This design was run with a modified .lib file in place of the original IHP SG13G2 PDK's. Gate delays, capacitances and power were changed (see the excerpt below), so these are not the results of the original IHP SG13G2. The PDK's .lef, .gds and wire RC files are unchanged.

==> config.mk <==
export PLATFORM = ihp-sg13g2
export DESIGN_NAME = pow_nonce_miner
export DESIGN_NICKNAME = d
export VERILOG_FILES = /design/src/rtl/pearson_pkg.sv /design/src/rtl/pearson_round.sv /design/src/rtl/pow_nonce_miner.sv
export SDC_FILE = /design/constraint.sdc
export NUM_CORES = 1
export LEC_CHECK = 0
export BUFFER_PORTS_ARGS = -buffer_cell sg13g2_buf_2
export CAP_MARGIN = 20
export CORE_MARGIN = 20
export CORE_UTILIZATION = 40
export CTS_BUF_LIST = sg13g2_buf_4
export DETAILED_ROUTE_END_ITERATION = 7
export GPL_TIMING_DRIVEN = 0
export LIB_FILES = /design/modified/sg13g2_stdcell_typ_1p20V_25C.lib
export PLACE_DENSITY_LB_ADDON = 0.12
export SYNTH_ARGS = -nofsm -noshare
export SYNTH_HDL_FRONTEND = slang
export SYNTH_SLANG_ARGS = --single-unit
==> constraint.sdc <==
create_clock -name clock -period 2.6 [get_ports clock]
set_input_delay 0.52 -clock clock [delete_from_list [all_inputs] [get_ports clock]]
set_output_delay 0.52 -clock clock [all_outputs]
set_load 0.005 [all_outputs]
==> src/rtl/pearson_pkg.sv <==
// pearson_pkg: Pearson permutation table, hash seed and miner FSM encodings
package pearson_pkg;
  localparam logic [7:0] HASH_INIT = 8'hAA;
  typedef enum logic [1:0] {IDLE = 2'd0, HASH = 2'd1, CHECK = 2'd2, DONE = 2'd3} state_t;
  function automatic logic [7:0] pearson_t(input logic [7:0] x);
    logic [7:0] y;
    y = x * 8'd167 + 8'd13;
    y = {y[2:0], y[7:3]} ^ 8'h5C;
    return y * 8'd29 + 8'd101;
  endfunction
endpackage

==> src/rtl/pearson_round.sv <==
// pearson_round: one Pearson hash step, T[h ^ b]
module pearson_round
  import pearson_pkg::*;
(
  input  logic [7:0] i_h,
  input  logic [7:0] i_b,
  output logic [7:0] o_t
);
  assign o_t = pearson_t(i_h ^ i_b);
endmodule

==> src/rtl/pow_nonce_miner.sv <==
// pow_nonce_miner: searches nonces 0..255 for the first Pearson hash below target
module pow_nonce_miner
  import pearson_pkg::*;
#(
  parameter int MSG_BYTES = 4
) (
  input  logic                   clock,
  input  logic                   reset,
  input  logic                   start,
  input  logic [8*MSG_BYTES-1:0] header,
  input  logic [7:0]             target,
  output logic                   busy,
  output logic                   done,
  output logic                   found,
  output logic [7:0]             nonce_out,
  output logic [7:0]             hash_out
);
  localparam logic [5:0] LAST = 6'(MSG_BYTES);
  state_t                 r_state;
  logic [8*MSG_BYTES-1:0] r_hdr;
  logic [8*MSG_BYTES-1:0] r_shift;
  logic [7:0]             r_tgt;
  logic [7:0]             r_nonce;
  logic [5:0]             r_idx;
  logic [7:0]             r_h;
  logic                   r_found;
  logic [7:0]             r_nonce_out;
  logic [7:0]             r_hash_out;
  logic [7:0]             w_byte;
  logic [7:0]             w_next;
  assign w_byte = (r_idx == LAST) ? r_nonce : r_shift[7:0];
  pearson_round u_round (.i_h(r_h), .i_b(w_byte), .o_t(w_next));
  assign busy      = (r_state == HASH) || (r_state == CHECK);
  assign done      = r_state == DONE;
  assign found     = r_found;
  assign nonce_out = r_nonce_out;
  assign hash_out  = r_hash_out;
  // search FSM: header bytes are consumed from a shift copy so the latched header survives for the next nonce
  always_ff @(posedge clock) begin
    if (reset) begin
      r_state     <= IDLE;
      r_hdr       <= '0;
      r_shift     <= '0;
      r_tgt       <= '0;
      r_nonce     <= '0;
      r_idx       <= '0;
      r_h         <= '0;
      r_found     <= 1'b0;
      r_nonce_out <= '0;
      r_hash_out  <= '0;
    end else begin
      unique case (r_state)
        IDLE, DONE: if (start) begin
          r_hdr   <= header;
          r_shift <= header;
          r_tgt   <= target;
          r_nonce <= '0;
          r_idx   <= '0;
          r_h     <= HASH_INIT;
          r_found <= 1'b0;
          r_state <= HASH;
        end
        HASH: begin
          r_h     <= w_next;
          r_idx   <= r_idx + 6'd1;
          r_shift <= r_shift >> 8;
          if (r_idx == LAST) r_state <= CHECK;
        end
        CHECK: begin
          r_hash_out  <= r_h;
          r_nonce_out <= r_nonce;
          if (r_h < r_tgt) begin
            r_found <= 1'b1;
            r_state <= DONE;
          end else if (r_nonce == 8'hFF) begin
            r_found <= 1'b0;
            r_state <= DONE;
          end else begin
            r_nonce <= r_nonce + 8'd1;
            r_idx   <= '0;
            r_h     <= HASH_INIT;
            r_shift <= r_hdr;
            r_state <= HASH;
          end
        end
      endcase
    end
  end
endmodule

==> ihp-sg13g2_excerpts/config.mk <==
# Some lines of ihp-sg13g2/config.mk
# The design's config.mk overrides what is set with ?=.
export DONT_USE_CELLS += \
sg13g2_lgcp_1 \
sg13g2_sighold \
sg13g2_slgcp_1 \
sg13g2_dfrbp_2
export IO_PLACER_V ?= Metal2
export IO_PLACER_H ?= Metal3
export MIN_ROUTING_LAYER    ?= Metal2
export MAX_ROUTING_LAYER    ?= Metal5
==> ihp-sg13g2_excerpts/tech.lef <==
# Some lines of ihp-sg13g2/lef/sg13g2_tech.lef
LAYER Metal2
  TYPE ROUTING ;
  DIRECTION VERTICAL ;
  PITCH 0.48 ;
  WIDTH 0.20 ;
END Metal2
LAYER Metal3
  TYPE ROUTING ;
  DIRECTION HORIZONTAL ;
  PITCH 0.42 ;
  WIDTH 0.20 ;
END Metal3
LAYER Metal4
  TYPE ROUTING ;
  DIRECTION VERTICAL ;
  PITCH 0.48 ;
  WIDTH 0.20 ;
END Metal4
LAYER Metal5
  TYPE ROUTING ;
  DIRECTION HORIZONTAL ;
  PITCH 0.42 ;
  WIDTH 0.20 ;
END Metal5
# Some lines of ihp-sg13g2/lef/sg13g2_stdcell.lef
SITE CoreSite
  CLASS CORE ;
  SIZE 0.48 BY 3.78 ;
END CoreSite
==> ihp-sg13g2_excerpts/setRC.tcl <==
# Some lines of ihp-sg13g2/setRC.tcl
# kohm/um and pF/um, for estimates until the routed wires are extracted.
set_layer_rc -layer Metal2 -resistance 2.53519E-03 -capacitance 1.69121E-04
set_layer_rc -layer Metal3 -resistance 1.54329E-03 -capacitance 1.82832E-04
set_layer_rc -layer Metal4 -resistance 6.31424E-04 -capacitance 1.66454E-04
set_layer_rc -layer Metal5 -resistance 6.84051E-04 -capacitance 8.57431E-05
set_wire_rc -signal -resistance 2.07259E-03 -capacitance 1.73072E-04
set_wire_rc -clock -resistance 2.48603E-03 -capacitance 1.44812E-04
==> ihp-sg13g2_excerpts/modified/cells.lib <==
/* Modified .lib (not the original IHP SG13G2 values) */
/* Excerpt of the modified library that the flow read. Cells: for some kinds of gate, the type with
   the most total area after synthesis (run 1). It also covers part of the worst setup path after
   layout (run 1). Some of that path's arcs have their delay table, with only the index points near
   the path's slews and loads. Where several tables fit an arc's edges, the slowest sets its delay;
   tables that set no delay on this path are left out. The other tables are samples, cut to their
   first index points. Everything else is left out. */
/* /design/modified/sg13g2_stdcell_typ_1p20V_25C.lib (modified) */
library (sg13g2_stdcell_typ_1p20V_25C) {
  delay_model : table_lookup;
  capacitive_load_unit (1,pf);
  leakage_power_unit : "1pW";
  time_unit : "1ns";
  voltage_unit : "1V";
  input_threshold_pct_fall : 50;
  input_threshold_pct_rise : 50;
  nom_voltage : 1.2;
  output_threshold_pct_fall : 50;
  output_threshold_pct_rise : 50;
  slew_lower_threshold_pct_fall : 20;
  slew_lower_threshold_pct_rise : 20;
  slew_upper_threshold_pct_fall : 80;
  slew_upper_threshold_pct_rise : 80;
  power_lut_template (POWER_7x7ds1) {
    variable_1 : input_transition_time;
    variable_2 : total_output_net_capacitance;
  }
  lu_table_template (TIMING_DELAY_7x7ds1) {
    variable_1 : input_net_transition;
    variable_2 : total_output_net_capacitance;
  }
  power_lut_template (passive_POWER_7x1ds1) {
    variable_1 : input_transition_time;
  }
  cell (sg13g2_a21oi_1) {
    area : 9.072;
    cell_leakage_power : 147.675;
    pin (Y) {
      direction : "output";
      function : "!((A1*A2)+B1)";
      internal_power () {
        related_pin : "B1";
        rise_power (POWER_7x7ds1) {
          index_1 ("0.0186, 0.0966, 0.174");
          index_2 ("0.001, 0.0234");
          values ( \
            "0.00200635, 0.00240666", \
            "0.00195317, 0.00218401", \
            "0.00209094, 0.00211552" \
          );
        }
      }
    }
    pin (A1) {
      direction : "input";
      capacitance : 0.00298378;
    }
    pin (A2) {
      direction : "input";
      capacitance : 0.003019;
    }
    pin (B1) {
      direction : "input";
      capacitance : 0.00284951;
    }
  }
  cell (sg13g2_a221oi_1) {
    area : 14.5152;
    pin (Y) {
      direction : "output";
      function : "!((A1*A2)+(B1*B2)+C1)";
      timing () {
        related_pin : "B2";
        timing_sense : negative_unate;
        timing_type : combinational;
        when : "(A1 * !A2 * B1 * !C1)";
        cell_rise (TIMING_DELAY_7x7ds1) {
          index_1 ("0.0186, 0.0966");
          index_2 ("0.001, 0.0234");
          values ( \
            "0.120216, 0.343728", \
            "0.152619, 0.378101" \
          );
        }
      }
    }
    pin (A1) {
      direction : "input";
      capacitance : 0.00293688;
    }
    pin (A2) {
      direction : "input";
      capacitance : 0.00297245;
    }
    pin (B1) {
      direction : "input";
      capacitance : 0.00289528;
    }
    pin (B2) {
      direction : "input";
      capacitance : 0.00299038;
    }
    pin (C1) {
      direction : "input";
      capacitance : 0.00282734;
    }
  }
  cell (sg13g2_and2_1) {
    area : 9.072;
    cell_leakage_power : 176.141;
    pin (X) {
      direction : "output";
      function : "(A*B)";
      timing () {
        related_pin : "A";
        timing_sense : positive_unate;
        timing_type : combinational;
        cell_rise (TIMING_DELAY_7x7ds1) {
          index_1 ("0.0186, 0.0966");
          index_2 ("0.001, 0.0234, 0.039");
          values ( \
            "0.0623196, 0.126977, 0.168058", \
            "0.092578, 0.15815, 0.19916" \
          );
        }
      }
    }
    pin (A) {
      direction : "input";
      capacitance : 0.00249171;
    }
    pin (B) {
      direction : "input";
      capacitance : 0.0024854;
    }
  }
  cell (sg13g2_buf_1) {
    area : 7.2576;
    cell_leakage_power : 184.229;
    pin (X) {
      direction : "output";
      function : "A";
      timing () {
        related_pin : "A";
        timing_sense : positive_unate;
        timing_type : combinational;
        cell_rise (TIMING_DELAY_7x7ds1) {
          index_1 ("0.0186, 0.0966");
          index_2 ("0.001, 0.0234");
          values ( \
            "0.0392637, 0.0910989", \
            "0.0655497, 0.11789" \
          );
        }
      }
    }
    pin (A) {
      direction : "input";
      capacitance : 0.00215022;
    }
  }
  cell (sg13g2_dfrbpq_1) {
    area : 48.9888;
    cell_leakage_power : 668.776;
    pin (Q) {
      direction : "output";
      function : "IQ";
      timing () {
        related_pin : "CLK";
        timing_sense : non_unate;
        timing_type : rising_edge;
        cell_fall (TIMING_DELAY_7x7ds1) {
          index_1 ("0.0186, 0.0966");
          index_2 ("0.001, 0.0234");
          values ( \
            "0.107999, 0.146383", \
            "0.134326, 0.172797" \
          );
        }
      }
    }
    pin (CLK) {
      direction : "input";
      capacitance : 0.00321283;
      internal_power () {
        rise_power (passive_POWER_7x1ds1) {
          index_1 ("0.0186, 0.0966, 0.174");
          values ( \
            "0.0108259, 0.0104473, 0.0104732" \
          );
        }
      }
    }
    pin (D) {
      direction : "input";
      capacitance : 0.00164676;
    }
    pin (RESET_B) {
      direction : "input";
      capacitance : 0.00590053;
    }
    ff (IQ,IQN) {
      clear : "RESET_B'";
      clocked_on : "CLK";
      next_state : "D";
    }
  }
  cell (sg13g2_inv_1) {
    area : 5.4432;
    cell_leakage_power : 81.9042;
    pin (Y) {
      direction : "output";
      function : "!(A)";
      timing () {
        related_pin : "A";
        timing_sense : negative_unate;
        timing_type : combinational;
        cell_rise (TIMING_DELAY_7x7ds1) {
          index_1 ("0.0186, 0.0966, 0.174");
          index_2 ("0.001, 0.0234");
          values ( \
            "0.0135727, 0.056032", \
            "0.02629, 0.0840701", \
            "0.0326431, 0.10628" \
          );
        }
      }
    }
    pin (A) {
      direction : "input";
      capacitance : 0.00275275;
    }
  }
  cell (sg13g2_mux2_1) {
    area : 18.144;
    cell_leakage_power : 280.826;
    pin (X) {
      direction : "output";
      function : "(!S*A0)+(S*A1)";
      timing () {
        related_pin : "S";
        timing_sense : negative_unate;
        timing_type : combinational;
        when : "(A0 * !A1)";
        cell_rise (TIMING_DELAY_7x7ds1) {
          index_1 ("0.0186, 0.0966");
          index_2 ("0.001, 0.0234");
          values ( \
            "0.0866715, 0.138603", \
            "0.111647, 0.163657" \
          );
        }
      }
    }
    pin (A0) {
      direction : "input";
      capacitance : 0.00244688;
    }
    pin (A1) {
      direction : "input";
      capacitance : 0.00253846;
    }
    pin (S) {
      direction : "input";
      capacitance : 0.00444427;
    }
  }
  cell (sg13g2_nand2_1) {
    area : 7.2576;
    cell_leakage_power : 104.807;
    pin (Y) {
      direction : "output";
      function : "!(A*B)";
      internal_power () {
        related_pin : "B";
        rise_power (POWER_7x7ds1) {
          index_1 ("0.0186, 0.0966, 0.174");
          index_2 ("0.001, 0.0234, 0.039");
          values ( \
            "0.00287722, 0.00309485, 0.00305844", \
            "0.00265221, 0.00289405, 0.00290172", \
            "0.00282381, 0.0028031, 0.00285783" \
          );
        }
      }
    }
    pin (A) {
      direction : "input";
      capacitance : 0.00279935;
    }
    pin (B) {
      direction : "input";
      capacitance : 0.00288878;
    }
  }
  cell (sg13g2_nand4_1) {
    area : 10.8864;
    pin (Y) {
      direction : "output";
      function : "!(A*B*C*D)";
      timing () {
        related_pin : "C";
        timing_sense : negative_unate;
        timing_type : combinational;
        cell_fall (TIMING_DELAY_7x7ds1) {
          index_1 ("0.0186, 0.0966");
          index_2 ("0.001, 0.0234, 0.039");
          values ( \
            "0.0506814, 0.164553, 0.242957", \
            "0.0670976, 0.183745, 0.262417" \
          );
        }
      }
    }
    pin (A) {
      direction : "input";
      capacitance : 0.0027849;
    }
    pin (B) {
      direction : "input";
      capacitance : 0.00292003;
    }
    pin (C) {
      direction : "input";
      capacitance : 0.0029382;
    }
    pin (D) {
      direction : "input";
      capacitance : 0.00290936;
    }
  }
  cell (sg13g2_nor2_1) {
    area : 7.2576;
    cell_leakage_power : 77.9481;
    pin (Y) {
      direction : "output";
      function : "!(A+B)";
    }
    pin (A) {
      direction : "input";
      capacitance : 0.00258458;
    }
    pin (B) {
      direction : "input";
      capacitance : 0.0024812;
    }
  }
  cell (sg13g2_nor2_2) {
    area : 10.8864;
    pin (Y) {
      direction : "output";
      function : "!(A+B)";
      timing () {
        related_pin : "B";
        timing_sense : negative_unate;
        timing_type : combinational;
        cell_rise (TIMING_DELAY_7x7ds1) {
          index_1 ("0.0186, 0.0966");
          index_2 ("0.001, 0.0234");
          values ( \
            "0.034167, 0.109249", \
            "0.0567434, 0.146566" \
          );
        }
      }
    }
    pin (A) {
      direction : "input";
      capacitance : 0.00493282;
    }
    pin (B) {
      direction : "input";
      capacitance : 0.00476367;
    }
  }
  cell (sg13g2_o21ai_1) {
    area : 9.072;
    cell_leakage_power : 150.702;
    pin (Y) {
      direction : "output";
      function : "!((A1+A2)*B1)";
      timing () {
        related_pin : "A1";
        timing_sense : negative_unate;
        timing_type : combinational;
        cell_rise (TIMING_DELAY_7x7ds1) {
          index_1 ("0.0186, 0.0966");
          index_2 ("0.001, 0.0234, 0.039");
          values ( \
            "0.0414417, 0.138649, 0.20521", \
            "0.0591159, 0.15874, 0.225477" \
          );
        }
      }
    }
    pin (A1) {
      direction : "input";
      capacitance : 0.00276467;
    }
    pin (A2) {
      direction : "input";
      capacitance : 0.00273929;
    }
    pin (B1) {
      direction : "input";
      capacitance : 0.0026319;
    }
  }
  cell (sg13g2_or2_1) {
    area : 9.072;
    cell_leakage_power : 195.321;
    pin (X) {
      direction : "output";
      function : "(A+B)";
      timing () {
        related_pin : "A";
        timing_sense : positive_unate;
        timing_type : combinational;
        cell_rise (TIMING_DELAY_7x7ds1) {
          index_1 ("0.0186, 0.0966, 0.174");
          index_2 ("0.001, 0.0234");
          values ( \
            "0.0467844, 0.101543", \
            "0.0776302, 0.132823", \
            "0.0975225, 0.153437" \
          );
        }
      }
    }
    pin (A) {
      direction : "input";
      capacitance : 0.00214781;
    }
    pin (B) {
      direction : "input";
      capacitance : 0.00199849;
    }
  }
  cell (sg13g2_tiehi) {
    area : 7.2576;
    cell_leakage_power : 73.1633;
    pin (L_HI) {
      direction : "output";
      function : "1";
    }
  }
  cell (sg13g2_xnor2_1) {
    area : 14.5152;
    cell_leakage_power : 251.249;
    pin (Y) {
      direction : "output";
      function : "!(A^B)";
      timing () {
        related_pin : "B";
        timing_sense : positive_unate;
        timing_type : combinational;
        when : "A";
        cell_fall (TIMING_DELAY_7x7ds1) {
          index_1 ("0.0186, 0.0966, 0.174");
          index_2 ("0.001, 0.0234, 0.039");
          values ( \
            "0.0589907, 0.133816, 0.185986", \
            "0.0852456, 0.162049, 0.2144", \
            "0.102293, 0.180046, 0.232378" \
          );
        }
      }
    }
    pin (A) {
      direction : "input";
      capacitance : 0.00444121;
    }
    pin (B) {
      direction : "input";
      capacitance : 0.00401976;
    }
  }
}
The following results are with the modified .lib, not the original.
# == The excerpt's cells in the synthesized netlist (run 1) ==
# synth_cell_usage
lib_cell,n,total_area_um2
dfrbpq_1,113,5535.7
nand2_1,164,1190.2
a21oi_1,109,988.8
mux2_1,46,834.6
nor2_1,84,609.6
xnor2_1,38,551.6
buf_1,75,544.3
o21ai_1,44,399.2
a221oi_1,18,261.3
inv_1,17,92.5
nand4_1,8,87.1
nor2_2,5,54.4
or2_1,6,54.4
and2_1,4,36.3
tiehi,1,7.3
other types (19),187,2006.0
total,919,13253.5

# == Worst setup path after layout (run 1), arc by arc ==
# With extracted wires. A load is pins plus wire; the timer also models wire resistance, so a delay can differ from the table's value at that load.
# layout_launch
path_kind,reg-to-reg
launch_clk_at_ns,0.2845
# layout_path_arcs
lib_cell,arc,edge_in_out,input_wire_delay_ns,in_slew_ns,output_load_pF,arc_delay_ns,out_arrival_ns
dfrbpq_1,CLK -> Q,rise -> fall,0.0000,0.0277,0.0083,0.1236,0.4080
buf_8,A -> X,fall -> fall,0.0000,0.0240,0.0245,0.0583,0.4664
nor2_2,B -> Y,fall -> rise,0.0005,0.0193,0.0043,0.0453,0.5121
nand4_1,C -> Y,rise -> fall,0.0000,0.0418,0.0102,0.1027,0.6149
buf_8,A -> X,fall -> fall,0.0001,0.0939,0.0407,0.0891,0.7041
buf_16,A -> X,fall -> fall,0.0004,0.0252,0.0537,0.0595,0.7641
mux2_1,S -> X,fall -> rise,0.0009,0.0203,0.0117,0.1119,0.8769
xor2_1,B -> X,rise -> rise,0.0001,0.0470,0.0036,0.0828,0.9599
buf_2,A -> X,rise -> rise,0.0000,0.0509,0.0257,0.0864,1.0463
buf_1,A -> X,rise -> rise,0.0005,0.0493,0.0215,0.0970,1.1438
buf_8,A -> X,rise -> rise,0.0002,0.0748,0.0450,0.0791,1.2231
xnor2_1,A -> Y,rise -> rise,0.0008,0.0290,0.0111,0.0968,1.3206
(+13 left out),--,--,--,--,--,--,--
buf_1,A -> X,rise -> rise,0.0001,0.0270,0.0062,0.0542,2.0584
buf_1,A -> X,rise -> rise,0.0001,0.0273,0.0036,0.0482,2.1066
buf_1,A -> X,rise -> rise,0.0000,0.0195,0.0072,0.0540,2.1607
buf_1,A -> X,rise -> rise,0.0001,0.0302,0.0061,0.0550,2.2158
buf_1,A -> X,rise -> rise,0.0001,0.0270,0.0051,0.0517,2.2675
buf_1,A -> X,rise -> rise,0.0000,0.0240,0.0033,0.0465,2.3141
buf_1,A -> X,rise -> rise,0.0000,0.0187,0.0101,0.0602,2.3744
buf_1,A -> X,rise -> rise,0.0001,0.0390,0.0081,0.0624,2.4369
buf_1,A -> X,rise -> rise,0.0001,0.0332,0.0135,0.0731,2.5102
xnor2_1,A -> Y,rise -> fall,0.0003,0.0500,0.0046,0.0620,2.5724
xnor2_1,B -> Y,fall -> fall,0.0000,0.0397,0.0079,0.0894,2.6618
a221oi_1,B2 -> Y,fall -> rise,0.0001,0.0597,0.0027,0.1539,2.8158
# layout_path_end
t_arrival_ns,2.8158
required_time_ns,2.7825
slack_ns,-0.0334

The following results are with the modified .lib, not the original.
==> impl_metrics.ini, run 1 <==
[status]
outcome = finished, violations left
violations = max-fanout violations, negative setup slack

[cts]
clk_latency_ps = 290
cts_root_buffer = buf_4
h-tree-depth = 5
tritoncts = done
path_clk_slew_ps = 30
numCtsBuffers = 49
clockBufferDepth = 3
holdBufCountCts = 0
cts_sinks = 113

[drt]
drt-initial-drc-count = 342
post-route-drc-count = 0
drt-total-wl_mm = 32.7
via_per_inst = 5.67
drtPass1Iterations = 4
ant_nets = 0
post_drt_wl_per_cell_microns = 25.6
via_count = 7258

[final_layout]
final_nets = 1309
fin_cells = 1279
final_area_sq_um = 16600
post-route-util_pct = 51.6
layout_commonest_cell = buf_1
final_cell_mix = buf_1 (180), nand2_1 (164), dfrbpq_1 (113), tiehi (113), a21oi_1 (107)
drive_gt1_share_pct = 14.2
area_delta_synth_final_pct = 25.6
antenna_cells = 0

[sta]
final.setup.worst_slack_ps = -33.4
finalSetupViolCount = 1
drv_slew = 0
fanout_violations = 1
tightestPinTransition_ps = 260
whs_ps = 219
hold_viol_final = 0
rsz0062_at_grt = true
max-slew-margin-rel_pct = 89.6
fmax_mhz = 380
min_period_over_period_pct = 101
clock_skew_ps = 11.1
fin_crit_ps = 2630

[setup_path]
end_kind = register
setup.worst_path.end = r_h[7]
arrival_ps = 2820
cpMostUsedCell = buf_1
r2r_cells = 36
reg2reg_to = r_h[7]
rrSetupSlack_ps = -30
timing.rr.start = r_idx[0]
cpMaxStageDelayCell = a221oi_1
slowest_delay_ps = 150
critPathMaxFanout = 8
cp-start-kind = register
worstPathRequired_ps = 2780
cp-startpoint = r_idx[0]
critPathKind = reg -> reg

[pwr]
swShare_pct = 28.1
irDropWorstVdd_v = 0.0334
clkPwrFrac_pct = 22.5
intPower_w = 0.00681
p_sw_w = 0.00266
pwr_density_cell_nw_per_um2 = 569
pwr-share-seq_pct = 26.9
p_comb_share_pct = 50.6
power.leakage_nw = 1330

[floorplan]
die_x_microns = 222
tap-cell-count = 0
io_pins = 62
core_sq_um = 32200
rows = 47
initial_core_util_pct = 41.1
die-area_sq_um = 49300
fp.dieH_microns = 222

[placement]
pre_cts_slack_ps = -305
gp_congestion = 0.509
portBuffers = 60
placed_area_sq_um = 15100
dpl.cell_count = 1159
post-dp-hpwl_mm = 24.6

[global_route]
grt_max_degree = 17
first_global_vias = 7196
antenna_found_initial = 0
grt_overflow = 0
track_usage_pct = 8.75
grt_pass1_wl_mm = 49.1

[worst_hold_path]
hp-class = reg -> reg
hold_depth = 2

[job]
maxCapViolCount = 0

[synthesis]
ys_seq_elements = 113
yosysSeqAreaShare_pct = 41.8
syn_inst = 919
postSynthAreaPerCell_sq_um = 14.4
synth-warning-count = 1
synthDistinctLibCells = 34
syn_area_sq_um = 13300
[worst max-delay path: cells and delay by family, from the launching register on]
kind / cells / cell delay [ps]
flip-flops: 1 / 120
XOR/XNOR: 4 / 330
buffers and inverters: 28 / 1680
AO/OA/AOI/OAI: 1 / 150
multiplexers: 1 / 110
AND/OR/NAND/NOR: 2 / 150
[per-stage QoR]
step,setup TNS (ps),total power (W)
floorplan,0,0.00540
global placement,-29.1,0.00604
detailed placement,-486,0.00625
CTS,0,0.00861
global route,-315,0.00995
finish,-33.4,0.00947
[what timing repair did]
| item | 4_1_cts | 5_1_grt |
|---|---|---|
| endpoints found under the setup margin | 3 | 3 |
| pin swaps | 9 | 23 |
| setup buffers | 14 | 43 |
| resized for setup | 10 | 32 |
[cell families after synthesis]
group	Yosys count	synth area share [%]
muxes	46	6.30
buffers and inverters	108	6.52
other	1	0.0548
xor gates and xnor gates	45	4.93
AOI/OAI and AO/OA	201	15.1
and+or+nand+nor	405	25.4
DFF	113	41.8
[final cells by class]
type / instances / area [sq um]
fillers: 1956 / 15600
multi-input cells: 697 / 6880
flip-flops and latches: 113 / 5540
repair buffers: 184 / 1610
clock buffers: 64 / 929
tie cells: 113 / 820
plain buffers: 91 / 778
inverters: 17 / 92.5
[state kept, by name (all words and copies together), names as in the netlist, 6 cells and up]
name,cells
r_nonce,8
hash_out,8
r_h,8
r_hdr,32
r_idx,6
nonce_out,8
r_tgt,8
r_shift,32
[power groups by stage]
stage               logic, W  clock network [W]  registers (W)
floorplan            0.00286                  0        0.00253
global placement     0.00347                  0        0.00257
detailed placement   0.00368                  0        0.00257
CTS                  0.00392            0.00214        0.00255
global route         0.00515            0.00224        0.00256
finish               0.00479            0.00213        0.00255
[worst min-delay path by stage]
stage | startpoint | slack, ps | to
final | nonce_out[2] | 220 | nonce_out[2]
after global routing | nonce_out[2] | 230 | nonce_out[2]
after CTS | nonce_out[2] | 220 | nonce_out[2]
after detailed placement | nonce_out[2] | 220 | nonce_out[2]
after global placement | r_hdr[28] | 210 | r_hdr[28]
after floorplan | r_hdr[24] | 210 | r_hdr[24]
[layer usage]
metal   wire length, microns  track usage (%)  up-vias
Metal1                     -                -     3801
Metal2                 16100             20.0     3286
Metal3                 15600             15.4      169
Metal4                   970                0        2
Metal5                     2                0        -
[Yosys cell counts]
| cell | number | area [sq um] |
|---|---|---|
| nor2_2 | 5 | 54.4 |
| xnor2_1 | 38 | 552 |
| nor4_1 | 2 | 21.8 |
| a221oi_1 | 18 | 261 |
| nor4_2 | 6 | 131 |
| o21ai_1 | 44 | 399 |
| a22oi_1 | 19 | 206 |
| and2_1 | 4 | 36.3 |
| tiehi | 1 | 7.26 |
| nor3_2 | 1 | 16.3 |
| nor2b_1 | 20 | 181 |
| a21o_1 | 9 | 114 |
| buf_4 | 7 | 102 |
| xor2_1 | 7 | 102 |
| buf_1 | 75 | 544 |
| a21oi_1 | 109 | 989 |
| nand4_1 | 8 | 87.1 |
| and3_1 | 1 | 12.7 |
| dfrbpq_1 | 113 | 5540 |
| a21oi_2 | 2 | 29.0 |
| or3_1 | 1 | 12.7 |
| nand3_1 | 43 | 390 |
| or4_1 | 1 | 14.5 |
| and4_1 | 1 | 14.5 |
| nand2_1 | 164 | 1190 |
| inv_1 | 17 | 92.5 |
| or2_1 | 6 | 54.4 |
| buf_2 | 6 | 54.4 |
| mux2_1 | 46 | 835 |
| nor2_1 | 84 | 610 |
| nand3b_1 | 2 | 25.4 |
| nand2b_1 | 30 | 272 |
| nor3_1 | 26 | 236 |
| buf_8 | 3 | 70.8 |
No activity file was read; power rests on OpenSTA's default activity.
==> inputs of run 2 (changes only) <==
- PLACE_DENSITY_LB_ADDON: 0.12 -> not set
- SETUP_SLACK_MARGIN: not set -> 0.4
The following results are with the modified .lib, not the original.
==> run 2 against run 1 <==
The run ends with max-fanout violations unresolved; clock power is essentially flat; core utilization rose by 0.70 points; total power up 10%; sequential cell count did not move; critical path type unchanged; global-route usage is 0.19 points lower; sequential share of layout area shrank 0.43 points.
==> impl_metrics.ini, run 2 (synthesis gave the netlist of run 1 again) <==
[pwr]
irDropWorstVdd_v = 0.0179
p_comb_share_pct = 55.2
p_sw_w = 0.00276
clkPwrFrac_pct = 20.4
power.leakage_nw = 1340
swShare_pct = 26.4
pwr_density_cell_nw_per_um2 = 618
p_total_w = 0.0104
pwr-share-seq_pct = 24.4
intPower_w = 0.00767

[worst_hold_path]
hold_depth = 2
min_to = hash_out[5]
hp-class = reg -> reg
hp-start = hash_out[5]

[setup_path]
worstPathRequired_ps = 2790
cp-start-kind = register
reg2reg_to = r_h[7]
cpMostUsedCell = buf_8
end_kind = register
critPathKind = reg -> reg
r2r_cells = 27
cpMaxStageDelayCell = a221oi_1
slowest_delay_ps = 190
rrSetupSlack_ps = 40
critPathMaxFanout = 8
arrival_ps = 2750
timing.rr.start = r_idx[0]

[final_layout]
area_delta_synth_final_pct = 27.3
reg.largest.list = r_hdr x32, r_shift x32
antenna_cells = 0
final_nets = 1304
ff_latch_area_sq_um = 5540
final_area_sq_um = 16900
fin_cells = 1274
fillCellCount = 1900
multi_input_area_sq_um = 6910
drive_gt1_share_pct = 16.2
layout_commonest_cell = nand2_1
final_cell_mix = nand2_1 (164), buf_1 (159), tiehi (113)

[placement]
pre_cts_slack_ps = -293
gp_congestion = 0.515
post-dp-hpwl_mm = 23.7
portBuffers = 60
placed_area_sq_um = 15100
dpl.cell_count = 1159

[global_route]
grt_max_degree = 17
grt_overflow = 0
track_usage_pct = 8.56
antenna_found_initial = 0
grt_pass1_wl_mm = 48.8
first_global_vias = 7459

[drt]
drtPass1Iterations = 4
via_count = 7270
drt-initial-drc-count = 451
post-route-drc-count = 0
drt-total-wl_mm = 31.5
via_per_inst = 5.71
post_drt_wl_per_cell_microns = 24.7
ant_nets = 0

[sta]
drv_slew = 0
setup_tns_ps = 0
rsz0062_at_grt = true
final.setup.worst_slack_ps = 42.5
fanout_violations = 1
hold_viol_final = 0
fmax_mhz = 391
max-slew-margin-rel_pct = 90.4
clock_skew_ps = 10.9
min_period_over_period_pct = 98.4
fin_crit_ps = 2560
finalSetupViolCount = 0
tightestPinTransition_ps = 241

[floorplan]
initial_core_util_pct = 41.1
die_x_microns = 222
die-area_sq_um = 49300
fp.dieH_microns = 222
io_pins = 62
tap-cell-count = 0
core_sq_um = 32200
rows = 47

[job]
maxCapViolCount = 0

[cts]
path_clk_slew_ps = 30
cts_root_buffer = buf_4
clockBufferDepth = 3
h-tree-depth = 5
tritoncts = done
holdBufCountCts = 0
clk_latency_ps = 290
numCtsBuffers = 49
cts_sinks = 113

[status]
violations = max-fanout violations
outcome = finished, violations left
run 2: cell count changes in the layout (fill, tap and decap cells not counted), sizes merged:
cell / previous run / this run
buf: 339 / 334
run 2: final cells by class:
type	count	area share, %
multi-input cells	697	41.0
clock buffers	64	5.51
plain buffers	91	5.07
inverters	17	0.548
tie cells	113	4.86
flip-flops and latches	113	32.8
repair buffers	179	10.2
run 2: critical path, delay by kind of cell, from the launching register on:
family / cells / cell delay (ps)
AND/OR/NAND/NOR: 6 / 520
multiplexers: 1 / 120
flip-flops: 1 / 130
buffers and inverters: 12 / 780
XOR/XNOR: 3 / 270
AO/OA/AOI/OAI: 5 / 630
run 2: routing by layer:
metal	wire, microns	track usage (%)	share of wire [%]
Metal2	15600	20.1	49
Metal3	14600	14.4	47
Metal4	1230	0.306	3.9
Metal5	33	0	0.10
run 2: timing repair:
item	in CTS	in global routing
pin swaps	37	5
resized for setup	63	12
setup buffers	45	6
setup endpoints to repair	5	4
run 2: power by group through the flow:
| stage | registers, W | clock network (W) | logic (W) |
|---|---|---|---|
| after floorplan | 0.00253 | 0 | 0.00286 |
| after global routing | 0.00256 | 0.00223 | 0.00611 |
| after CTS | 0.00255 | 0.00213 | 0.00502 |
| after global placement | 0.00257 | 0 | 0.00345 |
| after detailed placement | 0.00257 | 0 | 0.00367 |
| final | 0.00255 | 0.00213 | 0.00575 |
run 2: stage by stage:
step | hold slack, ps | utilization, %
2_1_floorplan | 207 | -
3_3_place_gp | 214 | 45.3
3_5_place_dp | 218 | 46.9
4_1_cts | 224 | 51.8
5_1_grt | 233 | 52.3
6_report | 221 | 52.3
run 2: how the worst max path moves through the flow:
stage,startpoint,end,cells after the start
after global placement,r_idx[0],r_h[7],19
after global routing,r_idx[0],r_h[7],26
after detailed placement,r_idx[0],r_h[7],23
final,r_idx[0],r_h[7],27
after CTS,r_idx[0],r_h[7],22
after floorplan,r_idx[0],r_h[7],19
==> inputs of run 3 (changes only) <==
- ABC_AREA: not set -> 1
- clock period: 2.6 -> 2.9 ns (I/O delays scaled with it)
The following results are with the modified .lib, not the original.
==> run 3 against run 2 <==
The run still ends with max-fanout violations unresolved; core utilization fell by 2.4 points; first-iteration DRC count fell by 20%; global-route usage fell by 0.58 points; register-to-register slack improved by 650 ps; wire length fell by 9.8%; synthesized cell count rose by 13%; die area fell by 1.6%; worst setup slack improved by 650 ps; non-clock buffer count fell by 118; critical path type unchanged; final cell count rose by 4.0%.
==> impl_metrics.ini, run 3 <==
[setup_path]
cp-start-kind = register
worstPathRequired_ps = 3120
crit_family = simple AND/OR/NAND/NOR gates
crit_buf_inv = 10
arrival_ps = 2420
end_kind = register
rrSetupSlack_ps = 700
slowest_delay_ps = 150
critPathMaxFanout = 8
cpMostUsedCell = nand2_2
critPathKind = reg -> reg
cpMaxStageDelayCell = dfrbpq_1

[status]
violations = max-fanout violations
outcome = finished, violations left

[drt]
wl_metal4_microns = 787
drt-initial-drc-count = 363
drt-total-wl_mm = 28.4
via_per_inst = 5.28
drtPass1Iterations = 5
dr_wl_metal3_mm = 12.4
ant_nets = 0
post-route-drc-count = 0
drt-metal2-wl_mm = 15.2
via_count = 6997
post_drt_wl_per_cell_microns = 21.4

[final_layout]
fin_cells = 1325
antenna_cells = 0
final_nets = 1355
drive_gt1_share_pct = 12.9
area_delta_synth_final_pct = 20.3
fillCellCount = 1946
ff_latch_area_sq_um = 5540
final_cell_mix = nand2_1 (276), inv_1 (203), nand3_1 (162)
layout_commonest_cell = nand2_1
reg.largest.list = r_hdr x32, r_shift x32
multi_input_area_sq_um = 5810

[cts]
postCtsSetupRepairBufs = 0
clk_latency_ps = 290
ctsResizeCount = 0
cts_sinks = 113
numCtsBuffers = 49
holdBufCountCts = 0
tritoncts = done
clockBufferDepth = 3
path_clk_slew_ps = 30
h-tree-depth = 5
cts_root_buffer = buf_4

[sta]
fmax_mhz = 454
clock_skew_ps = 6.70
tightestPinTransition_ps = 226
rsz0062_at_grt = false
fanout_violations = 1
min_period_over_period_pct = 76.0
setup_tns_ps = 0
drv_slew = 0
finalSetupViolCount = 0
fin_crit_ps = 2200
max-slew-margin-rel_pct = 91.0
hold_viol_final = 0

[synthesis]
postSynthAreaPerCell_sq_um = 12.5
yosysTopAreaCellShare_pct = 42.6
syn_area_sq_um = 13000
synthDistinctLibCells = 20
ys_seq_elements = 113
yosysMostFrequentCell = nand2_1
synth.top_cells.by_count = nand2_1 (276), inv_1 (203), nand3_1 (162)
ys.flop_type = dfrbpq_1
synth_area_leaders = dfrbpq_1 (43%), nand2_1 (15%), nand3_1 (11%)
syn_inst = 1043
synth-warning-count = 1
yosysTopAreaCell = dfrbpq_1
yosysSeqAreaShare_pct = 42.6

[floorplan]
fp.dieH_microns = 220
die-area_sq_um = 48500
core_sq_um = 31300
tap-cell-count = 0
rows = 46
initial_core_util_pct = 41.5
io_pins = 62
die_x_microns = 220

[worst_hold_path]
hp-class = reg -> reg

[job]
maxCapViolCount = 0

[global_route]
grt_pass1_wl_mm = 44.8
grt_overflow = 0
grt_max_degree = 17
antenna_found_initial = 0
track_usage_pct = 7.98
first_global_vias = 7134

[placement]
gp_congestion = 0.491
dpl.cell_count = 1259
portBuffers = 61
post-dp-hpwl_mm = 22.4
run 3: path summary, 6_finish.rpt:
kind | startpoint | end | depth (start not counted)
max | r_idx[0] | r_h[7] | 39
max reg2reg | r_idx[0] | r_h[7] | 39
min reg2reg | r_hdr[22] | r_hdr[22] | 2
min | r_hdr[22] | r_hdr[22] | 2
run 3: worst register-to-register path, delay by kind of cell, from the launching register on:
family                    cells  stage delay (ps)
and+or+nand+nor              27             1220
buffers and inverters        10              560
DFF                           1              150
xor gates and xnor gates      1              110
AOI/OAI and AO/OA             1               80
run 3: logic make-up (layout without fill, tap and decap cells):
logic type,after synthesis,count (layout),synth area share (%)
AND/OR/NAND/NOR,536,536,34.3
buffers and inverters,264,434,12.7
AO/OA/AOI/OAI,113,113,8.58
flip-flops,113,113,42.6
XOR/XNOR,16,16,1.79
other,1,113,0.0558
run 3: per-layer routing:
layer   vias to the layer above  share of wire, %  global-route usage (%)
Metal5                        -                 0                       0
Metal4                        0               2.8                       0
Metal3                      117                44                    12.7
Metal2                     3098                53                    19.9
Metal1                     3782                 -                       -
run 3: cell type report:
cell class	instances	share of cell area, %
sequential	113	35.4
inverter	218	7.95
multi-input combinational	665	37.2
buffer	46	2.58
timing repair buffer	106	5.73
clock buffer	64	5.94
tie	113	5.24
run 3: stage by stage:
step / setup slack [ps] / hold WS [ps] / cell area (sq um) / util [%]
4_1_cts: 631 / 196 / 15600 / 49.9
3_3_place_gp: 905 / 189 / 14400 / 45.9
5_1_grt: 446 / 205 / 15600 / 50.0
6_report: 697 / 195 / 15600 / 50.0
2_1_floorplan: 1210 / 181 / 13800 / -
3_5_place_dp: 641 / 190 / 14700 / 46.9
Power of run 3 is left out: the tool's default activity adds up to more than one toggle a clock period on the data nets, which glitch-free logic cannot reach.
